## src/rtl/icache_arbiter.sv

```systemverilog
// -----------------------------------------------------------------------------
// icache_arbiter
//   Shares one instruction-cache port between two fetch requesters (r0, r1).
//   Requests are arbitrated round-robin (or fixed priority to r0), and the
//   owner of every accepted request is queued in a small owner FIFO so that
//   in-order icache responses can be routed back to the requester that asked.
//
// Handshake semantics (all request/response channels):
//   A transfer happens on a rising clk_i edge where valid and ready are both 1.
//   A source that raises valid holds it, and its payload, stable until the
//   transfer happens. Ready may depend combinationally on valid; valid never
//   depends on ready.
//
// Ports
//   clk_i, rst_ni                  CPU clock, asynchronous active-low reset
//   rN_req_addr_i/valid_i/ready_o  requester N fetch request channel
//   rN_resp_addr_o/data_o/valid_o  requester N response channel
//   rN_resp_ready_i                requester N accepts the response
//   ic_req_addr_o/valid_o/ready_i  request channel towards the icache
//   ic_resp_addr_i/data_i/valid_i  response channel from the icache
//   ic_resp_ready_o                arbiter accepts the icache response
//   outstanding_o                  owner FIFO occupancy
//   err_o                          sticky: response arrived with no owner
//   rN_grants_o                    accepted-request counters per requester
//
// Build option
//   ICACHE_ARB_STATS_EN            when defined, rN_grants_o count accepted
//                                  requests (saturating); otherwise tied to 0.
// -----------------------------------------------------------------------------
package icache_arbiter_pkg;
  typedef logic [31:0] memaddr_t;
  typedef logic [31:0] word_t;
endpackage

module icache_arbiter
  import icache_arbiter_pkg::*;
#(
  parameter int DEPTH      = 4,
  parameter bit FIXED_PRIO = 1'b0
) (
  input  logic                     clk_i,
  input  logic                     rst_ni,
  input  memaddr_t                 r0_req_addr_i,
  input  logic                     r0_req_valid_i,
  output logic                     r0_req_ready_o,
  input  memaddr_t                 r1_req_addr_i,
  input  logic                     r1_req_valid_i,
  output logic                     r1_req_ready_o,
  output memaddr_t                 r0_resp_addr_o,
  output word_t                    r0_resp_data_o,
  output logic                     r0_resp_valid_o,
  input  logic                     r0_resp_ready_i,
  output memaddr_t                 r1_resp_addr_o,
  output word_t                    r1_resp_data_o,
  output logic                     r1_resp_valid_o,
  input  logic                     r1_resp_ready_i,
  output memaddr_t                 ic_req_addr_o,
  output logic                     ic_req_valid_o,
  input  logic                     ic_req_ready_i,
  input  memaddr_t                 ic_resp_addr_i,
  input  word_t                    ic_resp_data_i,
  input  logic                     ic_resp_valid_i,
  output logic                     ic_resp_ready_o,
  output logic [$clog2(DEPTH):0]   outstanding_o,
  output logic                     err_o,
  output logic [31:0]              r0_grants_o,
  output logic [31:0]              r1_grants_o
);

  localparam int PW = $clog2(DEPTH);
  localparam int CW = PW + 1;

  typedef enum logic {IDLE, LOCKED} state_t;

  state_t          state_q, state_d;
  logic            owner_q, owner_d;   // requester held while LOCKED
  logic            last_q;             // requester granted most recently
  logic            sel;                // requester currently presented
  logic            sel_valid;
  logic            accept;
  logic            pop;
  logic            drop;
  logic            full, empty;
  logic            head;
  logic            err_q;
  logic [CW-1:0]   count_q;
  logic [PW-1:0]   wr_ptr_q, rd_ptr_q;
  logic            fifo_q [DEPTH];

  assign full  = (count_q == CW'(DEPTH));
  assign empty = (count_q == '0);
  assign head  = fifo_q[rd_ptr_q];

  // ---------------------------------------------------------------------------
  // Arbitration and request path
  // ---------------------------------------------------------------------------
  always_comb begin
    sel = 1'b0;
    if (state_q == LOCKED) begin
      sel = owner_q;
    end else if (!FIXED_PRIO && r0_req_valid_i && r1_req_valid_i) begin
      sel = ~last_q;
    end else if (r0_req_valid_i) begin
      sel = 1'b0;
    end else if (r1_req_valid_i) begin
      sel = 1'b1;
    end
  end

  assign sel_valid      = sel ? r1_req_valid_i : r0_req_valid_i;
  // A full FIFO blocks the request outright, even when a pop happens in the
  // same cycle, so a freed slot is only reusable one cycle later.
  assign ic_req_valid_o = rst_ni && sel_valid && !full;
  assign ic_req_addr_o  = sel ? r1_req_addr_i : r0_req_addr_i;
  assign r0_req_ready_o = rst_ni && ic_req_ready_i && !sel && !full;
  assign r1_req_ready_o = rst_ni && ic_req_ready_i &&  sel && !full;
  assign accept         = ic_req_valid_o && ic_req_ready_i;

  // ---------------------------------------------------------------------------
  // Owner-lock FSM: once a request is offered and stalled, its owner is held
  // until the icache takes it, so the address never changes under a stall.
  // ---------------------------------------------------------------------------
  always_comb begin
    state_d = state_q;
    owner_d = owner_q;
    case (state_q)
      IDLE: begin
        if (ic_req_valid_o && !ic_req_ready_i) begin
          state_d = LOCKED;
          owner_d = sel;
        end
      end
      LOCKED: begin
        if (accept) begin
          state_d = IDLE;
        end
      end
      default: state_d = IDLE;
    endcase
  end

  always_ff @(posedge clk_i or negedge rst_ni) begin
    if (!rst_ni) begin
      state_q <= IDLE;
      owner_q <= 1'b0;
      last_q  <= 1'b1;   // r0 wins the first tie after reset
    end else begin
      state_q <= state_d;
      owner_q <= owner_d;
      if (accept) begin
        last_q <= sel;
      end
    end
  end

  // ---------------------------------------------------------------------------
  // Response routing. With no owner queued, responses are swallowed and
  // flagged rather than back-pressured, so a confused icache cannot hang.
  // ---------------------------------------------------------------------------
  assign r0_resp_addr_o = ic_resp_addr_i;
  assign r0_resp_data_o = ic_resp_data_i;
  assign r1_resp_addr_o = ic_resp_addr_i;
  assign r1_resp_data_o = ic_resp_data_i;

  always_comb begin
    r0_resp_valid_o = 1'b0;
    r1_resp_valid_o = 1'b0;
    ic_resp_ready_o = 1'b0;
    if (rst_ni) begin
      if (empty) begin
        ic_resp_ready_o = 1'b1;
      end else begin
        r0_resp_valid_o = ic_resp_valid_i && !head;
        r1_resp_valid_o = ic_resp_valid_i &&  head;
        ic_resp_ready_o = head ? r1_resp_ready_i : r0_resp_ready_i;
      end
    end
  end

  assign pop  = ic_resp_valid_i && ic_resp_ready_o && !empty;
  assign drop = ic_resp_valid_i && ic_resp_ready_o &&  empty;

  // ---------------------------------------------------------------------------
  // Owner FIFO
  // ---------------------------------------------------------------------------
  always_ff @(posedge clk_i) begin
    if (accept) begin
      fifo_q[wr_ptr_q] <= sel;
    end
  end

  always_ff @(posedge clk_i or negedge rst_ni) begin
    if (!rst_ni) begin
      wr_ptr_q <= '0;
      rd_ptr_q <= '0;
      count_q  <= '0;
      err_q    <= 1'b0;
    end else begin
      if (accept) begin
        wr_ptr_q <= wr_ptr_q + 1'b1;
      end
      if (pop) begin
        rd_ptr_q <= rd_ptr_q + 1'b1;
      end
      case ({accept, pop})
        2'b10:   count_q <= count_q + 1'b1;
        2'b01:   count_q <= count_q - 1'b1;
        default: count_q <= count_q;
      endcase
      if (drop) begin
        err_q <= 1'b1;
      end
    end
  end

  assign outstanding_o = count_q;
  assign err_o         = err_q;

  // ---------------------------------------------------------------------------
  // Grant statistics
  // ---------------------------------------------------------------------------
`ifdef ICACHE_ARB_STATS_EN
  logic [31:0] grants0_q, grants1_q;

  always_ff @(posedge clk_i or negedge rst_ni) begin
    if (!rst_ni) begin
      grants0_q <= '0;
      grants1_q <= '0;
    end else if (accept) begin
      if (!sel && grants0_q != 32'hFFFF_FFFF) begin
        grants0_q <= grants0_q + 32'd1;
      end
      if (sel && grants1_q != 32'hFFFF_FFFF) begin
        grants1_q <= grants1_q + 32'd1;
      end
    end
  end

  assign r0_grants_o = grants0_q;
  assign r1_grants_o = grants1_q;
`else
  assign r0_grants_o = '0;
  assign r1_grants_o = '0;
`endif

endmodule

```

## config.mk

```make
export PLATFORM = asap7
export DESIGN_NAME = icache_arbiter
export DESIGN_NICKNAME = d
export VERILOG_FILES = /design/src/rtl/icache_arbiter.sv
export SDC_FILE = /design/constraint.sdc
export NUM_CORES = 1
export LEC_CHECK = 0
export ABC_AREA = 1
export CAP_MARGIN = 20
export CORE_AREA = 1 1 11.8 12
export CORNER = BC
export CTS_BUF_LIST = BUFx4_ASAP7_75t_R
export DETAILED_ROUTE_END_ITERATION = 12
export DIE_AREA = 0 0 12.8 13
export DONT_BUFFER_PORTS = 1
export GPL_TIMING_DRIVEN = 0
export PLACE_DENSITY_LB_ADDON = 0.05
export RECOVER_POWER = 50
export SYNTH_ARGS = -nofsm -noshare
export SYNTH_HDL_FRONTEND = slang
export SYNTH_SLANG_ARGS = --single-unit
```

## constraint.sdc

```tcl
# times in ps, capacitances in fF
create_clock -name clk_i -period 235 [get_ports clk_i]
set_input_delay 23.5 -clock clk_i [delete_from_list [all_inputs] [get_ports clk_i]]
set_output_delay 23.5 -clock clk_i [all_outputs]
set_load 2 [all_outputs]
```

## asap7_excerpts/config.mk

```make
# From asap7/config.mk (excerpt)
# The design's config.mk overrides what is set with ?=.
export DONT_USE_CELLS          = *x1p*_ASAP7* *xp*_ASAP7*
export DONT_USE_CELLS          += SDF* ICG*
export IO_PLACER_H             ?= M4
export IO_PLACER_V             ?= M5
export PLACE_DENSITY ?= 0.60
export MIN_ROUTING_LAYER       ?= M2
export MIN_CLK_ROUTING_LAYER   ?= M4
export MAX_ROUTING_LAYER       ?= M7
```

## asap7_excerpts/tech.lef

```lef
# From asap7/lef/asap7_tech_1x_201209.lef (excerpt)
LAYER M2
  TYPE ROUTING ;
  DIRECTION HORIZONTAL ;
  WIDTH 0.018 ;
  PITCH 0.045 0.036 ;
END M2
LAYER M3
  TYPE ROUTING ;
  DIRECTION VERTICAL ;
  PITCH 0.036 ;
  WIDTH 0.018 ;
END M3
LAYER M4
  TYPE ROUTING ;
  DIRECTION HORIZONTAL ;
  PITCH 0.048 ;
  WIDTH 0.024 ;
END M4
LAYER M5
  TYPE ROUTING ;
  DIRECTION VERTICAL ;
  PITCH 0.048 ;
  WIDTH 0.024 ;
END M5
LAYER M6
  TYPE ROUTING ;
  DIRECTION HORIZONTAL ;
  PITCH 0.064 ;
  WIDTH 0.032 ;
END M6
LAYER M7
  TYPE ROUTING ;
  DIRECTION VERTICAL ;
  PITCH 0.064 ;
  WIDTH 0.032 ;
  TYPE ROUTING ;
  DIRECTION VERTICAL ;
END M7
# From asap7/lef/asap7sc7p5t_28_R_1x_220121a.lef (excerpt)
SITE asap7sc7p5t
  CLASS CORE ;
  SIZE 0.054 BY 0.270 ;
END asap7sc7p5t
```

## asap7_excerpts/setRC.tcl

```tcl
# From asap7/setRC.tcl (excerpt)
# Resistance in kohm and capacitance in fF, per um of wire. Final timing uses extracted values instead.
set_layer_rc -layer M2 -resistance 4.62311E-02 -capacitance 1.84542E-01
set_layer_rc -layer M3 -resistance 3.63251E-02 -capacitance 1.53955E-01
set_layer_rc -layer M4 -resistance 2.03083E-02 -capacitance 1.89434E-01
set_layer_rc -layer M5 -resistance 1.93005E-02 -capacitance 1.71593E-01
set_layer_rc -layer M6 -resistance 1.18619E-02 -capacitance 1.76146E-01
set_layer_rc -layer M7 -resistance 1.25311E-02 -capacitance 1.47030E-01
set_wire_rc -signal -resistance 3.23151E-02 -capacitance 1.73323E-01
set_wire_rc -clock -resistance 5.13971E-02 -capacitance 1.44549E-01
```

## asap7_excerpts/cells.lib

```liberty
/* Parts of the Liberty data used for synthesis and timing (excerpt, values as in the source).
   Cells: for some kinds of gate, the type with the most total area after synthesis (run 1). Some
   cells of the worst setup path after synthesis (run 1) are included. Some of that path's arcs have
   their delay table, in full. Where several tables fit an arc's edges, the slowest sets its delay;
   tables that set no delay on this path are left out. All files have the units and conditions of
   the first. Everything else is left out. */
/* asap7/lib/NLDM/asap7sc7p5t_AO_RVT_FF_nldm_211120.lib.gz */
library (asap7sc7p5t_AO_RVT_FF_nldm_211120) {
  delay_model : table_lookup;
  capacitive_load_unit (1,ff);
  leakage_power_unit : "1pW";
  time_unit : "1ps";
  voltage_unit : "1V";
  input_threshold_pct_fall : 50;
  input_threshold_pct_rise : 50;
  nom_temperature : 0;
  nom_voltage : 0.77;
  output_threshold_pct_fall : 50;
  output_threshold_pct_rise : 50;
  slew_lower_threshold_pct_fall : 10;
  slew_lower_threshold_pct_rise : 10;
  slew_upper_threshold_pct_fall : 90;
  slew_upper_threshold_pct_rise : 90;
  operating_conditions (PVT_0P77V_0C) {
    process : 1;
    temperature : 0;
    voltage : 0.77;
  }
  lu_table_template (delay_template_7x7_x1) {
    variable_1 : input_net_transition;
    variable_2 : total_output_net_capacitance;
  }
  cell (AO21x1_ASAP7_75t_R) {
    area : 0.08748;
    leakage_power () {
      value : 82.0151;
    }
    pin (Y) {
      direction : output;
      function : "(A1 * A2) + (B)";
      max_capacitance : 46.08;
    }
    pin (A1) {
      direction : input;
      capacitance : 0.620008;
    }
    pin (A2) {
      direction : input;
      capacitance : 0.634173;
    }
    pin (B) {
      direction : input;
      capacitance : 0.634463;
    }
  }
  cell (AOI21x1_ASAP7_75t_R) {
    area : 0.11664;
    pin (Y) {
      direction : output;
      function : "(!A1 * !B) + (!A2 * !B)";
      max_capacitance : 23.04;
      timing () {
        related_pin : "B";
        timing_sense : negative_unate;
        timing_type : combinational;
        when : "(A1 * !A2)";
        cell_rise (delay_template_7x7_x1) {
          index_1 ("5, 10, 20, 40, 80, 160, 320");
          index_2 ("0.36, 0.72, 1.44, 2.88, 5.76, 11.52, 23.04");
          values ( \
            "6.58224, 7.57425, 9.47029, 13.229, 20.5693, 35.1955, 64.3612", \
            "8.05003, 9.04459, 10.9626, 14.6989, 22.0752, 36.696, 65.8836", \
            "10.1169, 11.4443, 13.8547, 17.8818, 25.2913, 39.8242, 68.9943", \
            "12.9424, 14.6526, 17.8209, 23.0963, 31.6689, 46.3363, 75.462", \
            "16.785, 19.029, 23.0274, 29.9133, 41.2563, 59.0409, 88.1461", \
            "22.3696, 25.2988, 30.3598, 39.3327, 54.1722, 77.5126, 113.554", \
            "30.5717, 34.2711, 40.972, 52.4448, 71.599, 102.22, 149.492" \
          );
        }
      }
    }
    pin (A1) {
      direction : input;
      capacitance : 1.23979;
    }
    pin (A2) {
      direction : input;
      capacitance : 1.08977;
    }
    pin (B) {
      direction : input;
      capacitance : 1.24162;
    }
  }
}
/* asap7/lib/NLDM/asap7sc7p5t_INVBUF_RVT_FF_nldm_220122.lib.gz */
library (asap7sc7p5t_INVBUF_RVT_FF_nldm_211120) {
  cell (BUFx2_ASAP7_75t_R) {
    area : 0.0729;
    leakage_power () {
      value : 86.9786;
    }
    pin (Y) {
      direction : output;
      function : "A";
      max_capacitance : 92.16;
    }
    pin (A) {
      direction : input;
      capacitance : 0.577042;
    }
  }
}
/* asap7/lib/NLDM/asap7sc7p5t_SIMPLE_RVT_FF_nldm_211120.lib.gz */
library (asap7sc7p5t_SIMPLE_RVT_FF_nldm_250407) {
  lu_table_template (delay_template_7x7) {
    variable_1 : input_net_transition;
    variable_2 : total_output_net_capacitance;
  }
  cell (AND2x2_ASAP7_75t_R) {
    area : 0.08748;
    cell_leakage_power : 91.3895;
    leakage_power () {
      value : 91.3895;
    }
    pin (Y) {
      direction : output;
      function : "(A * B)";
      max_capacitance : 92.16;
    }
    pin (A) {
      direction : input;
      capacitance : 0.565527;
    }
    pin (B) {
      direction : input;
      capacitance : 0.577011;
    }
  }
  cell (NOR2x1_ASAP7_75t_R) {
    area : 0.08748;
    pin (Y) {
      direction : output;
      function : "(!A * !B)";
      max_capacitance : 46.08;
      timing () {
        related_pin : "B";
        timing_sense : negative_unate;
        timing_type : combinational;
        cell_fall (delay_template_7x7) {
          index_1 ("5, 10, 20, 40, 80, 160, 320");
          index_2 ("0.72, 1.44, 2.88, 5.76, 11.52, 23.04, 46.08");
          values ( \
            "5.76459, 7.58798, 11.061, 17.8188, 31.1867, 57.8425, 111.108", \
            "7.09374, 9.07232, 12.5792, 19.3799, 32.7821, 59.4597, 112.744", \
            "8.81029, 11.4265, 15.6103, 22.5113, 35.9617, 62.696, 115.993", \
            "11.1162, 14.5169, 20.0074, 28.5541, 42.3803, 69.1332, 122.453", \
            "14.1667, 18.6409, 25.8586, 37.1815, 54.4579, 82.1005, 135.469", \
            "18.2503, 24.149, 33.5791, 48.4299, 71.3225, 106.142, 161.47", \
            "23.5388, 31.4111, 43.8414, 63.4648, 93.5587, 139.744, 209.659" \
          );
        }
      }
    }
    pin (A) {
      direction : input;
      capacitance : 1.08944;
    }
    pin (B) {
      direction : input;
      capacitance : 1.10419;
    }
  }
  cell (XOR2x1_ASAP7_75t_R) {
    area : 0.17496;
    pin (Y) {
      direction : output;
      function : "(A * !B) + (!A * B)";
      max_capacitance : 46.08;
      timing () {
        related_pin : "A";
        timing_sense : positive_unate;
        timing_type : combinational;
        when : "!B";
        cell_rise (delay_template_7x7) {
          index_1 ("5, 10, 20, 40, 80, 160, 320");
          index_2 ("0.72, 1.44, 2.88, 5.76, 11.52, 23.04, 46.08");
          values ( \
            "12.8193, 14.9016, 18.8182, 26.3286, 41.0561, 70.2832, 128.593", \
            "14.3299, 16.3972, 20.2987, 27.8126, 42.5608, 71.7998, 130.117", \
            "16.7442, 18.8103, 22.7048, 30.224, 44.9876, 74.2372, 132.553", \
            "19.9929, 22.0426, 25.8974, 33.4119, 48.1981, 77.4844, 135.848", \
            "24.1297, 26.1834, 30.0183, 37.4711, 52.2226, 81.5221, 139.896", \
            "29.0861, 31.2428, 35.0829, 42.4439, 57.0987, 86.3938, 144.768", \
            "34.3588, 36.7629, 40.7974, 48.0793, 62.5932, 91.7652, 150.042" \
          );
        }
      }
    }
    pin (A) {
      direction : input;
      capacitance : 1.70045;
    }
    pin (B) {
      direction : input;
      capacitance : 1.69692;
    }
  }
}
/* asap7/lib/NLDM/asap7sc7p5t_SEQ_RVT_FF_nldm_220123.lib */
library (asap7sc7p5t_SEQ_RVT_FF_nldm_220123) {
  cell (DFFASRHQNx1_ASAP7_75t_R) {
    area : 0.37908;
    leakage_power () {
      value : 190.671;
    }
    pin (QN) {
      direction : output;
      function : "IQN";
      max_capacitance : 46.08;
    }
    pin (CLK) {
      direction : input;
      capacitance : 0.503152;
    }
    pin (D) {
      direction : input;
      capacitance : 0.623429;
    }
    pin (RESETN) {
      direction : input;
      capacitance : 0.802909;
    }
    pin (SETN) {
      direction : input;
      capacitance : 1.16446;
    }
    ff (IQN,IQNN) {
      clear : "!SETN";
      clocked_on : "CLK";
      next_state : "!D";
      preset : "!RESETN";
    }
  }
}
```

======== Word-level counts from Yosys, hierarchy flattened ========
Memories as Yosys holds them, arrays and structs flattened.
Cells that the tools add are included.
W data, S select, Z words.
operators by class
  $add $sub $neg .......................... 4
  eq/ne operators ......................... 3
  muxes and demuxes ....................... 19
  bitwise gates (word level) .............. 2
  reduce and logical (&&, ||, !) cells .... 23
operators with widths
  kind                   number
  $mux W32               1
  $mux W1                16
  $logic_and A1 B1 Y1    15
  $pmux W3 S2            1
  $logic_not A1 Y1       5
  $add A2 B1 Y2 const B  2
  $add A3 B1 Y3 const B  1
  $eq A3 B3 Y1 const B   1
  $logic_not A3 Y1       1
  $sub A3 B1 Y3 const B  1
  $eq A2 B1 Y1 const B   1
  $eq A2 B2 Y1 const B   1
  $not A1 Y1             2
  $pmux W1 S2            1
  $reduce_and A2 Y1      1
  $reduce_bool A2 Y1     1
storage, ports and cells
  bits of input ports ..................... 136
  bits in writable memories ............... 4
  memories kept ........................... 1
  register bits ........................... 11
memories
  name    depth  bits a word  rd ports  clocked after memory_dff  write ports  line  RTL
  fifo_q  4      1            1         0                         1            88    logic fifo_q [DEPTH];

======== Longest topological paths before layout ========
Gate-level depths: netlist (run 1).
  depth in word-level cells ............... 10
  gate-level depth with buffers ........... 10
  gate-level depth less buffers ........... 9

======== Worst setup path after synthesis (run 1) ========
No wires, ideal clock.
  kind .................................... flip-flop to flip-flop
  from .................................... register rd_ptr_q[0]
  to ...................................... register count_q[1], in the netlist outstanding_o[1]
  path slack .............................. 30.6 ps
  required time ........................... 219.9 ps
  library setup time ...................... 15.1 ps
  stages on the path, launching flop included .. 9
  arrival time ............................ 189.3 ps
  buffers on the path ..................... 0
  cell sequence ........................... DFFASRHQNx1 -> INVx11 -> OAI21x1 -> NOR2x2 -> OAI21x1 -> AOI21x1 -> XOR2x1 -> NOR2x1 -> AOI21x1
on the way
  word-level cells in the longest chain between the ends .. 8
  elaborated cells between the ends (all ways) .. 10
  those cells by class .................... eq/ne (2); mux (4); reduce/logical (3); memory (1)
RTL lines
  item                                               line  RTL
  start, declared                                    87    logic [PW-1:0] wr_ptr_q, rd_ptr_q;
  start signal, assigned                             203   rd_ptr_q <= rd_ptr_q + 1'b1;
  $mem_v2 Z4 W1 *                                    --
  $mux W1 *                                          175   ic_resp_ready_o = head ? r1_resp_ready_i : r0_resp_ready_i;
  $mux W1 *                                          170   if (empty) begin
  $mux W1 *                                          169   if (rst_ni) begin
  $logic_and A1 B1 Y1 * (2 in series)                180   assign pop = ic_resp_valid_i && ic_resp_ready_o && !empty;
  $eq A2 B1 Y1 or $eq A2 B2 Y1 (tied branches)       205   case ({accept, pop})
  $pmux W3 S2 or $reduce_bool A2 Y1 (tied branches)  --
  end signal, assigned                               206   2'b10: count_q <= count_q + 1'b1;
  end signal, assigned                               207   2'b01: count_q <= count_q - 1'b1;
  end signal, assigned                               208   default: count_q <= count_q;
  end, declared                                      86    logic [CW-1:0] count_q;
Every way passes the cells marked *; elsewhere a longest branch is shown, timed or not.
A chain may end at the register's enable or synchronous reset.

======== Final worst setup path (run 1) ========
  from .................................... register state_q
  to ...................................... output ic_req_addr_o[25]
on the way
  word-level cells in the longest chain between the ends .. 2
RTL lines
  item                    line  RTL
  start, declared         75    state_t state_q, state_d;
  start signal, assigned  148   state_q <= state_d;
  $mux W1                 99    if (state_q == LOCKED) begin
  $mux W32                114   assign ic_req_addr_o = sel ? r1_req_addr_i : r0_req_addr_i;
  end, declared           57    output memaddr_t ic_req_addr_o,
Every way passes these cells.

======== Cells and area after synthesis (run 1), for the excerpt's cell types ========
cells by type
  cell              number  total area (um2)
  BUFx2             199     14.507
  DFFASRHQNx1       11      4.170
  AND2x2            35      3.062
  AO21x1            35      3.062
  NOR2x1            14      1.225
  AOI21x1           6       0.700
  XOR2x1            2       0.350
  other types (20)  97      10.541
  total             399     37.616

======== Cell delays on the worst setup path before layout (run 1) ========
No wires, ideal clock.
launch
  kind .................................... flip-flop to flip-flop
  launch clock arrival .................... 0.0 ps
arc by arc
  cell         arc      edge in and out  input slew (ps)  output load (fF)  arc delay (ps)  output arrival (ps)
  DFFASRHQNx1  CLK->QN  rise->fall       0.0              9.78              65.7            65.7
  INVx11       A->Y     fall->rise       58.9             7.54              13.4            79.1
  OAI21x1      B->Y     rise->fall       16.3             2.91              14.2            93.3
  NOR2x2       B->Y     fall->rise       19.8             2.18              10.7            103.9
  OAI21x1      A2->Y    rise->fall       13.6             1.87              10.1            114.0
  AOI21x1      A1->Y    fall->rise       13.7             7.63              27.0            141.0
  XOR2x1       A->Y     rise->rise       49.2             2.80              26.6            167.6
  NOR2x1       B->Y     rise->fall       28.2             1.24              11.9            179.5
  AOI21x1      B->Y     fall->rise       14.6             0.62              9.8             189.3
at the end point
  arrival time ............................ 189.3 ps
  required time ........................... 219.9 ps
  path slack .............................. 30.6 ps

==> results of run 1 <==
-- synth_stat cells --
cell type	instances	area share, %
DFFASRHQNx1	11	11
AO22x1	1	0.35
INVx2	2	0.31
NOR2x1	14	3.3
AO21x1	35	8.1
NAND2x1	17	4.0
XOR2x2	4	1.7
NAND3x2	2	1.6
XOR2x1	2	0.93
NAND2x2	3	1.2
AND2x2	35	8.1
NAND3x1	3	1.3
NOR3x1	2	0.85
INVx8	1	0.39
BUFx12f	1	0.70
OA21x2	4	1.1
DFFHQNx1	4	3.1
OAI21x1	12	3.7
AOI21x1	6	1.9
TIELOx1	1	0.12
NOR2x2	8	3.1
TIEHIx1	1	0.12
AND3x1	4	0.93
BUFx2	199	39
INVx1	25	2.9
INVx11	1	0.50
INVx3	1	0.19
-- flip-flops by register name (all words and copies together), names as in the netlist --
signal	cells
owner_q	1
last_q	1
fifo_q	4
state_q	1
wr_ptr_q	2
rd_ptr_q	2
err_o	1
outstanding_o	3
-- area by class of cell --
type | count | area share (%)
clock buffers | 4 | 0.925
multi-input cells | 152 | 35.8
flip-flops and latches | 15 | 12.1
tie cells | 75 | 7.44
inverters | 30 | 3.67
well taps | 80 | 5.29
repair buffers | 6 | 1.06
plain buffers | 200 | 33.7
-- cell families after synthesis --
| logic type | Yosys count |
|---|---|
| simple gates | 88 |
| buf+inv | 230 |
| other cells | 2 |
| compound gates | 58 |
| xor+xnor | 6 |
| flops | 15 |
-- critical path: stages, from the launching register on --
cell and delay [ps]:
DFFASRHQNx1 50, NOR2x1 13, INVx1 10, OAI21x1 14, BUFx6f 18, BUFx3 19
AND2x2 17, AO21x1 21
-- repair_timing --
action,4_1_cts,5_1_grt
setup buffers,1,1
gates resized for setup,3,1
hold endpoints to repair,12,0
endpoints found under the setup margin,20,20
pin swaps,1,0
hold buffers,4,0
-- final timing paths --
path                                      to  slack (ps)  cells after the start
min in group clk_i                   state_q           4                      2
min reg2reg                            err_o          38                      1
max                        ic_req_addr_o[25]           9                      7
max in group asynchronous             last_q         209                      2
min                              rd_ptr_q[1]         0.9                      2
max reg2reg                 outstanding_o[1]          19                      8
-- cell usage in the layout, fill, tap and decap left out, types with 3 or more instances in the layout --
cell type / n
NOR2x1: 14
NAND2x2: 3
AND2x2: 35
OA21x2: 4
AND3x1: 4
INVx1: 25
BUFx4: 4
AO21x1: 35
DFFHQNx1: 4
AOI21x1: 6
BUFx3: 4
NAND2x1: 17
TIEHIx1: 11
NOR2x2: 8
OAI21x1: 12
BUFx2: 200
NAND3x1: 3
TIELOx1: 64
XOR2x2: 4
DFFASRHQNx1: 11
-- routing by layer --
| layer | vias to the layer above | wire length [microns] | GRT usage (%) |
|---|---|---|---|
| M3 | 423 | 407 | 12.1 |
| M6 | 0 | 0 | 0 |
| M7 | - | 0 | 0 |
| M4 | 220 | 235 | 7.39 |
| M2 | 1278 | 259 | 10.6 |
| M5 | 0 | 169 | 5.55 |
| M1 | 1119 | - | - |
-- metrics by stage --
stage	hold slack, ps	power (W)	instance area [sq um]	worst slack [ps]	std cells
2_1_floorplan	-2.29	0.00103	40.8	30.6	472
3_3_place_gp	7.21	0.00110	43.1	19.9	552
3_5_place_dp	6.99	0.00111	43.1	19.5	552
4_1_cts	1.24	0.00119	44.0	0.160	561
5_1_grt	1.44	0.00124	44.1	2.23	562
6_report	0.911	0.00119	44.1	9.00	562
-- power by group through the flow --
stage               sequential (W)  combinational [W]   clock, W
global placement          0.000241           0.000863          0
global route              0.000241           0.000921  0.0000770
finish                    0.000237           0.000879  0.0000719
CTS                       0.000239           0.000878  0.0000736
floorplan                 0.000235           0.000799          0
detailed placement        0.000240           0.000866          0
==> reports/qor.txt, run 1 <==
Multi-input gate area - 15.8 sq um
Sequential fraction of the synthesis area - 14.2%
Core Region - 116 sq um
GPL Wtd Cong - 0.634
Setup Viol. Count Final - 0
XOR/XNOR Fraction of Synth Area - 2.64%
Seq. cell area - 5.34 sq um
CP arrival - 203 ps
CTS H-Tree Depth - 1
Fmax - 4420 MHz
Yosys warning count - 1
Slew Viols, Final - 0
Share of post-route cells with drive strength above 1 - 56.2%
Int Pwr - 0.000596 W
Initial Utilization - 32.4%
Largest net degree at the start of global routing - 13
Critical path launch point type - flop
GR Util All Layers - 7.05%
Dpl hpwl - 1010 microns
Yosys cell types - 27
Critical path type - reg -> out
Layout fillers - 651
Drt pass-1 iters - 4
Compound-Gate Fraction of Synth Area - 15.2%
CP Data Required Time - 212 ps
Largest family of logic cells by synthesized area - buffers and inverters
Die extent in y - 13 microns
Detailed Route Iter0 Violations - 42
Netlist Area Pre-Place - 37.6 sq um
Final WL - 1070 microns
Clock sinks - 15
CTS root buf - BUFx4
Switching share of power - 49.8%
Worst setup EP type - output pin
Critical Path Start - state_q
Row count - 40
Fin. Hold Viols - 0
Status - finished clean
Syn avg cell area - 0.0943 sq um
CP max FO - 10
Avg WL per Cell - 1.91 microns
Logic pwr share - 74.0%
Mapped Cells - 399
Adder-cell share of the synthesized area - 0%
Leak - 25.6 nW
Setup repair after global routing missed its margin - no
ANT nets after route - 0
Post-layout util - 38.0%
TritonCTS clock tree - built
Die X - 12.8 microns
Drt via density - 5.41
Setup tns final - 0 ps
Die Footprint - 166 sq um
First-pass GRT wire length - 1500 microns
Worst R2R Start - rd_ptr_q[0]
Maximum vdd ir drop - 7.66 mV
Clock-pin transition on the worst setup and hold timing paths - 14 ps
IO Pins - 370
Clk pwr share - 6.1%
Clock Path Buffers - 2
Number of global-route vias before repair - 3195
Residual overflow from global routing - 0
Inserted Diodes - 0
Period utilization - 96.2%
Psw - 0.000592 W
Final Skew - 1.63 ps
Final nets - 619
Min Tclk post-route - 226 ps
Skew-Pair Late Insertion Delay - 37 ps
Synthesized flop and latch total - 15
P&R area growth vs syn - 17.3%
Seq pwr share - 20.0%
Max Cap Violations - 0
Tightest Hold Check Type - in -> async
Residual DRC count - 0
Number of CTS-inserted buffers - 3
DR vias - 3040
Worst-Margin Slew - 70.7 ps
I/O Buffers - 0
Slew Limit Headroom - 77.9%
Post-synthesis simple-gate area fraction - 24.2%
Power Dens Cells - 26900 mW/mm^2
No activity file was read; power rests on OpenSTA's default activity.
==> run 2, diff against run 1 <==
--- a/config.mk
+++ b/config.mk
@@ -7,13 +7,12 @@
 export LEC_CHECK = 0
 export ABC_AREA = 1
 export CAP_MARGIN = 20
-export CORE_AREA = 1 1 11.8 12
+export CORE_AREA = 1 1 11.6 11.8
 export CORNER = BC
 export CTS_BUF_LIST = BUFx4_ASAP7_75t_R
 export DETAILED_ROUTE_END_ITERATION = 12
-export DIE_AREA = 0 0 12.8 13
+export DIE_AREA = 0 0 12.6 12.8
 export DONT_BUFFER_PORTS = 1
-export GPL_TIMING_DRIVEN = 0
 export PLACE_DENSITY_LB_ADDON = 0.05
 export RECOVER_POWER = 50
 export SYNTH_ARGS = -nofsm -noshare
==> constraint.sdc (replaced) <==
# times in ps, capacitances in fF
create_clock -name clk_i -period 235 [get_ports clk_i]
set_input_delay 23.5 -clock clk_i [delete_from_list [all_inputs] [get_ports clk_i]]
set_output_delay 23.5 -clock clk_i [all_outputs]
set_load 0.5 [all_outputs]
==> run 2 against run 1 <==
Net effect:
- cell count fell by 35%
- sequential share of layout area increased by 5.9 points
- die area decreased by 3.1%
- clock skew grew 0.18 ps
- clock power is 6.3% lower
- critical path depth fell by 2
- critical endpoint is now r0_req_ready_o
- largest power group unchanged
==> reports/qor.txt, run 2 (synthesis gave the netlist of run 1 again) <==
Min Tclk post-route - 223 ps
Largest net degree at the start of global routing - 34
Critical path type - reg -> out
DR vias - 2157
Worst setup path end - r0_req_ready_o
Multi-input gate area - 15.8 sq um
Detailed Route Iter0 Violations - 39
Reg-to-reg endpoint - outstanding_o[1]
GPL Wtd Cong - 0.554
Highest-count cells in the layout ignoring fill and taps - 64 x TIELOx1, 35 x AND2x2, 35 x AO21x1
Status - finished clean
Die X - 12.6 microns
Period utilization - 94.9%
R2r setup slk - 22 ps
Layout fillers - 547
ANT nets after route - 0
CP Data Required Time - 212 ps
CTS H-Tree Depth - 1
I/O Buffers - 0
Leak - 15.2 nW
Worst R2R Path Depth - 8
P&R area growth vs syn - -21.3%
Clock Path Buffers - 2
CTS root buf - BUFx4
Residual overflow from global routing - 0
Worst setup EP type - output pin
Avg WL per Cell - 2.15 microns
Critical path launch point type - flop
Drt pass-1 iters - 4
TritonCTS clock tree - built
Hold WS - 0.0258 ps
Final non-filler cell total - 365
Power Dens Cells - 33100 mW/mm^2
Clock-pin transition on the worst setup and hold timing paths - 15 ps
Number of global-route vias before repair - 2288
Critical Path Start - state_q
Inserted Diodes - 0
Commonest non-fill, non-tap cell in the layout - TIELOx1
Placed cells - 356
Residual DRC count - 0
Biggest register - fifo_q
Max Cap Violations - 0
Setup repair after global routing missed its margin - no
Final nets - 424
Skew-Pair Late Insertion Delay - 38 ps
Dpl hpwl - 688 microns
Max FFs per register - 4
Number of CTS-inserted buffers - 3
Die Footprint - 161 sq um
Slew Viols, Final - 0
Fmax - 4480 MHz
IO Pins - 370
Setup Viol. Count Final - 0
Drt via density - 5.91
Maximum vdd ir drop - 5.94 mV
Seq. cell area - 5.34 sq um
CP max FO - 33
First-pass GRT wire length - 1150 microns
Share of post-route cells with drive strength above 1 - 26.5%
Tightest Hold Check Type - in -> async
Final WL - 783 microns
Fin. Hold Viols - 0
Final Skew - 1.80 ps
Core Region - 111 sq um
Setup tns final - 0 ps
Slew Limit Headroom - 79.3%
Worst R2R Start - rd_ptr_q[0]
Clock sinks - 15
CP arrival - 200 ps
Initial Utilization - 33.9%
GR Util All Layers - 5.58%
Worst-Margin Slew - 66.3 ps
Die extent in y - 12.8 microns
Row count - 39
run 2: cell count changes in the layout (fill, tap and decap cells not counted):
| cell | change |
|---|---|
| INVx2 | +1 |
| BUFx12f | -1 |
| BUFx4 | -1 |
| BUFx2 | -196 |
| BUFx6f | -1 |
| BUFx3 | +2 |
| BUFx4f | +1 |
run 2: per-layer routing:
layer  wire length (microns)  track usage, %  up-vias
M3                       262            8.55      226
M2                       222            8.84      933
M1                         -               -      729
M7                         0               0        -
M5                       111            4.13       91
M4                       150            5.05      174
M6                        37            2.92        4
run 2: how the worst min path moves through the flow:
stage / startpoint / endpoint / cells past startpoint
detailed placement: rst_ni / last_q / 0
global placement: rst_ni / last_q / 0
CTS: rst_ni / err_o / 2
floorplan: rst_ni / last_q / 0
global route: rst_ni / err_o / 2
finish: rst_ni / err_o / 2
run 2: power breakdown:
group	leakage [nW]	internal, W	switching (W)	total, W
clock network	0.261	0.0000320	0.0000354	0.0000674
registers	1.87	0.000167	0.0000668	0.000233
logic	13.1	0.000310	0.000369	0.000679
run 2: area by class of cell:
| cell class | count | area share, % |
|---|---|---|
| Clock inverter | 1 | 0.197 |
| Tap cell | 78 | 7.68 |
| Tie cell | 75 | 11.1 |
| Clock buffer | 3 | 1.03 |
| Multi-Input combinational cell | 152 | 53.4 |
| Inverter | 30 | 5.47 |
| Sequential cell | 15 | 18.0 |
| Timing Repair Buffer | 11 | 3.15 |
run 2: metrics by stage:
stage	util [%]	setup WS (ps)	cell area, sq um	power, W
global placement	26.0	24.6	28.8	0.000925
floorplan	-	30.9	40.8	0.000930
detailed placement	26.0	22.9	28.8	0.000916
finish	26.7	11.9	29.6	0.000980
global route	26.7	3.10	29.6	0.00103
CTS	26.6	3.10	29.5	0.000987
run 2: worst max-delay path: stages, from the launching register on:
cell and delay [ps]:
DFFASRHQNx1 50, NAND2x1 19, INVx1 9, AOI21x1 15
BUFx3 36, AND3x1 27
run 2: timing repair:
item,CTS,global route
gates resized for setup,0,1
setup buffers,0,1
endpoints found under the hold margin,12,0
endpoints found under the setup margin,0,18
hold buffers,4,0
==> run 3, diff against run 2 <==
--- a/config.mk
+++ b/config.mk
@@ -9,7 +9,6 @@
 export CAP_MARGIN = 20
 export CORE_AREA = 1 1 11.6 11.8
 export CORNER = BC
-export CTS_BUF_LIST = BUFx4_ASAP7_75t_R
 export DETAILED_ROUTE_END_ITERATION = 12
 export DIE_AREA = 0 0 12.6 12.8
 export DONT_BUFFER_PORTS = 1
==> run 3 against run 2 <==
Net effect:
- cell area up 0.20%
- critical path depth up 1
- combinational power about the same
- sequential share of layout area about the same
- core utilization up 0.053 points
- maximum frequency up 0.49%
- global-route usage about the same
==> reports/qor.txt, run 3 (synthesis gave the netlist of run 1 again) <==
Status - finished clean
Critical path launch point type - flop
CP max FO - 23
Residual overflow from global routing - 0
Int Pwr - 0.000521 W
Clock-pin transition on the worst setup and hold timing paths - 23 ps
Final WL - 785 microns
Initial Utilization - 33.9%
Number of CTS-inserted buffers - 3
Clock Path Buffers - 2
GR Util All Layers - 5.60%
Inserted Diodes - 0
Switching share of power - 47.5%
R2r setup slk - 20 ps
Commonest non-fill, non-tap cell in the layout - TIELOx1
Clk pwr share - 8.2%
CTS root buf - BUFx2
Row count - 39
Critical path type - reg -> out
Die extent in y - 12.8 microns
Setup repair after global routing missed its margin - no
Power Dens Cells - 33400 mW/mm^2
I/O Buffers - 0
Fin. Hold Viols - 0
Logic pwr share - 68.4%
Post-CTS resize count - 0
Number of global-route vias before repair - 2289
Share of post-route cells with drive strength above 1 - 26.5%
Worst-Margin Slew - 66.4 ps
Final Skew - 2.83 ps
Maximum vdd ir drop - 6.31 mV
Worst setup EP type - output pin
Setup Viol. Count Final - 0
Largest net degree at the start of global routing - 34
Max FFs per register - 4
Biggest register - fifo_q
Drt pass-1 iters - 4
Max Cap Violations - 0
M4 wire length - 149 microns
Setup tns final - 0 ps
Min Tclk post-route - 222 ps
GPL Wtd Cong - 0.554
DR vias - 2160
Skew-Pair Late Insertion Delay - 33 ps
Dpl hpwl - 688 microns
CTS H-Tree Depth - 1
Avg WL per Cell - 2.15 microns
Layout fillers - 547
Drt via density - 5.92
Setup WS pre-CTS - 22.9 ps
Final setup margin - 13.0 ps
Detailed Route Iter0 Violations - 33
TritonCTS clock tree - built
IO Pins - 370
Highest-count cells in the layout ignoring fill and taps - 64 x TIELOx1, 35 x AND2x2, 35 x AO21x1
CP Data Required Time - 212 ps
Leak - 15.3 nW
Final nets - 424
Wl on M2 - 222 microns
Die Footprint - 161 sq um
Seq pwr share - 23.5%
Core Region - 111 sq um
CP arrival - 199 ps
P&R area growth vs syn - -21.1%
Psw - 0.000471 W
Residual DRC count - 0
Slew Viols, Final - 0
Clock sinks - 15
Post-layout util - 26.8%
Period utilization - 94.5%
Die X - 12.6 microns
ANT nets after route - 0
Wire length on M3 - 262 microns
First-pass GRT wire length - 1150 microns
Slew Limit Headroom - 79.3%
Tightest Hold Check Type - in -> async
Fmax - 4500 MHz
## run 3: changes by cell type in the layout (fill, tap and decap cells not counted)
cell and delta:
BUFx3 +1, BUFx4 -3, BUFx12 +1, BUFx4f -1, INVx2 -1, BUFx2 +3
## run 3: worst paths after layout
kind,start,to,cells past startpoint
worst min register to register,err_o,err_o,1
worst min-delay path,rst_ni,rd_ptr_q[0],2
worst max register to register,rd_ptr_q[0],outstanding_o[1],8
worst max-delay path,state_q,ic_req_addr_o[12],6
max in group asynchronous,rst_ni,last_q,2
min in group clk_i,ic_req_ready_i,last_q,2
## run 3: layout make-up
class | instances | area (sq um) | area share (%)
Clock buffer | 4 | 0.452 | 1.52
Inverter | 30 | 1.62 | 5.45
Multi-Input combinational cell | 152 | 15.8 | 53.3
Sequential cell | 15 | 5.34 | 18.0
Tap cell | 78 | 2.27 | 7.67
Tie cell | 75 | 3.28 | 11.1
Timing Repair Buffer | 11 | 0.904 | 3.05
## run 3: critical path, stage by stage (launching register included)
cell,delay [ps]
DFFASRHQNx1,52
NOR2x1,18
INVx1,12
OAI21x1,13
BUFx3,28
AND2x2,22
AO21x1,16
## run 3: power by group through the flow
stage | logic (W) | clock network, W | registers, W
after floorplan | 0.000695 | 0 | 0.000235
final | 0.000678 | 0.0000811 | 0.000233
after CTS | 0.000682 | 0.0000835 | 0.000235
after global placement | 0.000686 | 0 | 0.000239
after detailed placement | 0.000678 | 0 | 0.000238
after global routing | 0.000718 | 0.0000864 | 0.000237
## run 3: metal layers
metal	vias up	part of all wire (%)	track usage [%]
M4	176	19	5.05
M2	936	28	8.79
M3	224	33	8.60
M7	-	0	0
M6	4	4.7	2.92
M5	91	14	4.20
M1	729	-	-
## run 3: timing repair
item | 4_1_cts | 5_1_grt
hold endpoints to repair | 12 | 0
setup buffers | 0 | 1
hold buffers | 4 | 0
endpoints found under the setup margin | 0 | 15
## run 3: metrics by stage
step / area, sq um / total power (W) / hold slack, ps / std cells
finish: 29.7 / 0.000991 / 3.15 / 365
global route: 29.7 / 0.00104 / 2.94 / 365
CTS: 29.6 / 0.00100 / 3.21 / 364
detailed placement: 28.8 / 0.000916 / 5.76 / 356
global placement: 28.8 / 0.000925 / 6.88 / 356
floorplan: 40.8 / 0.000930 / -2.29 / 472
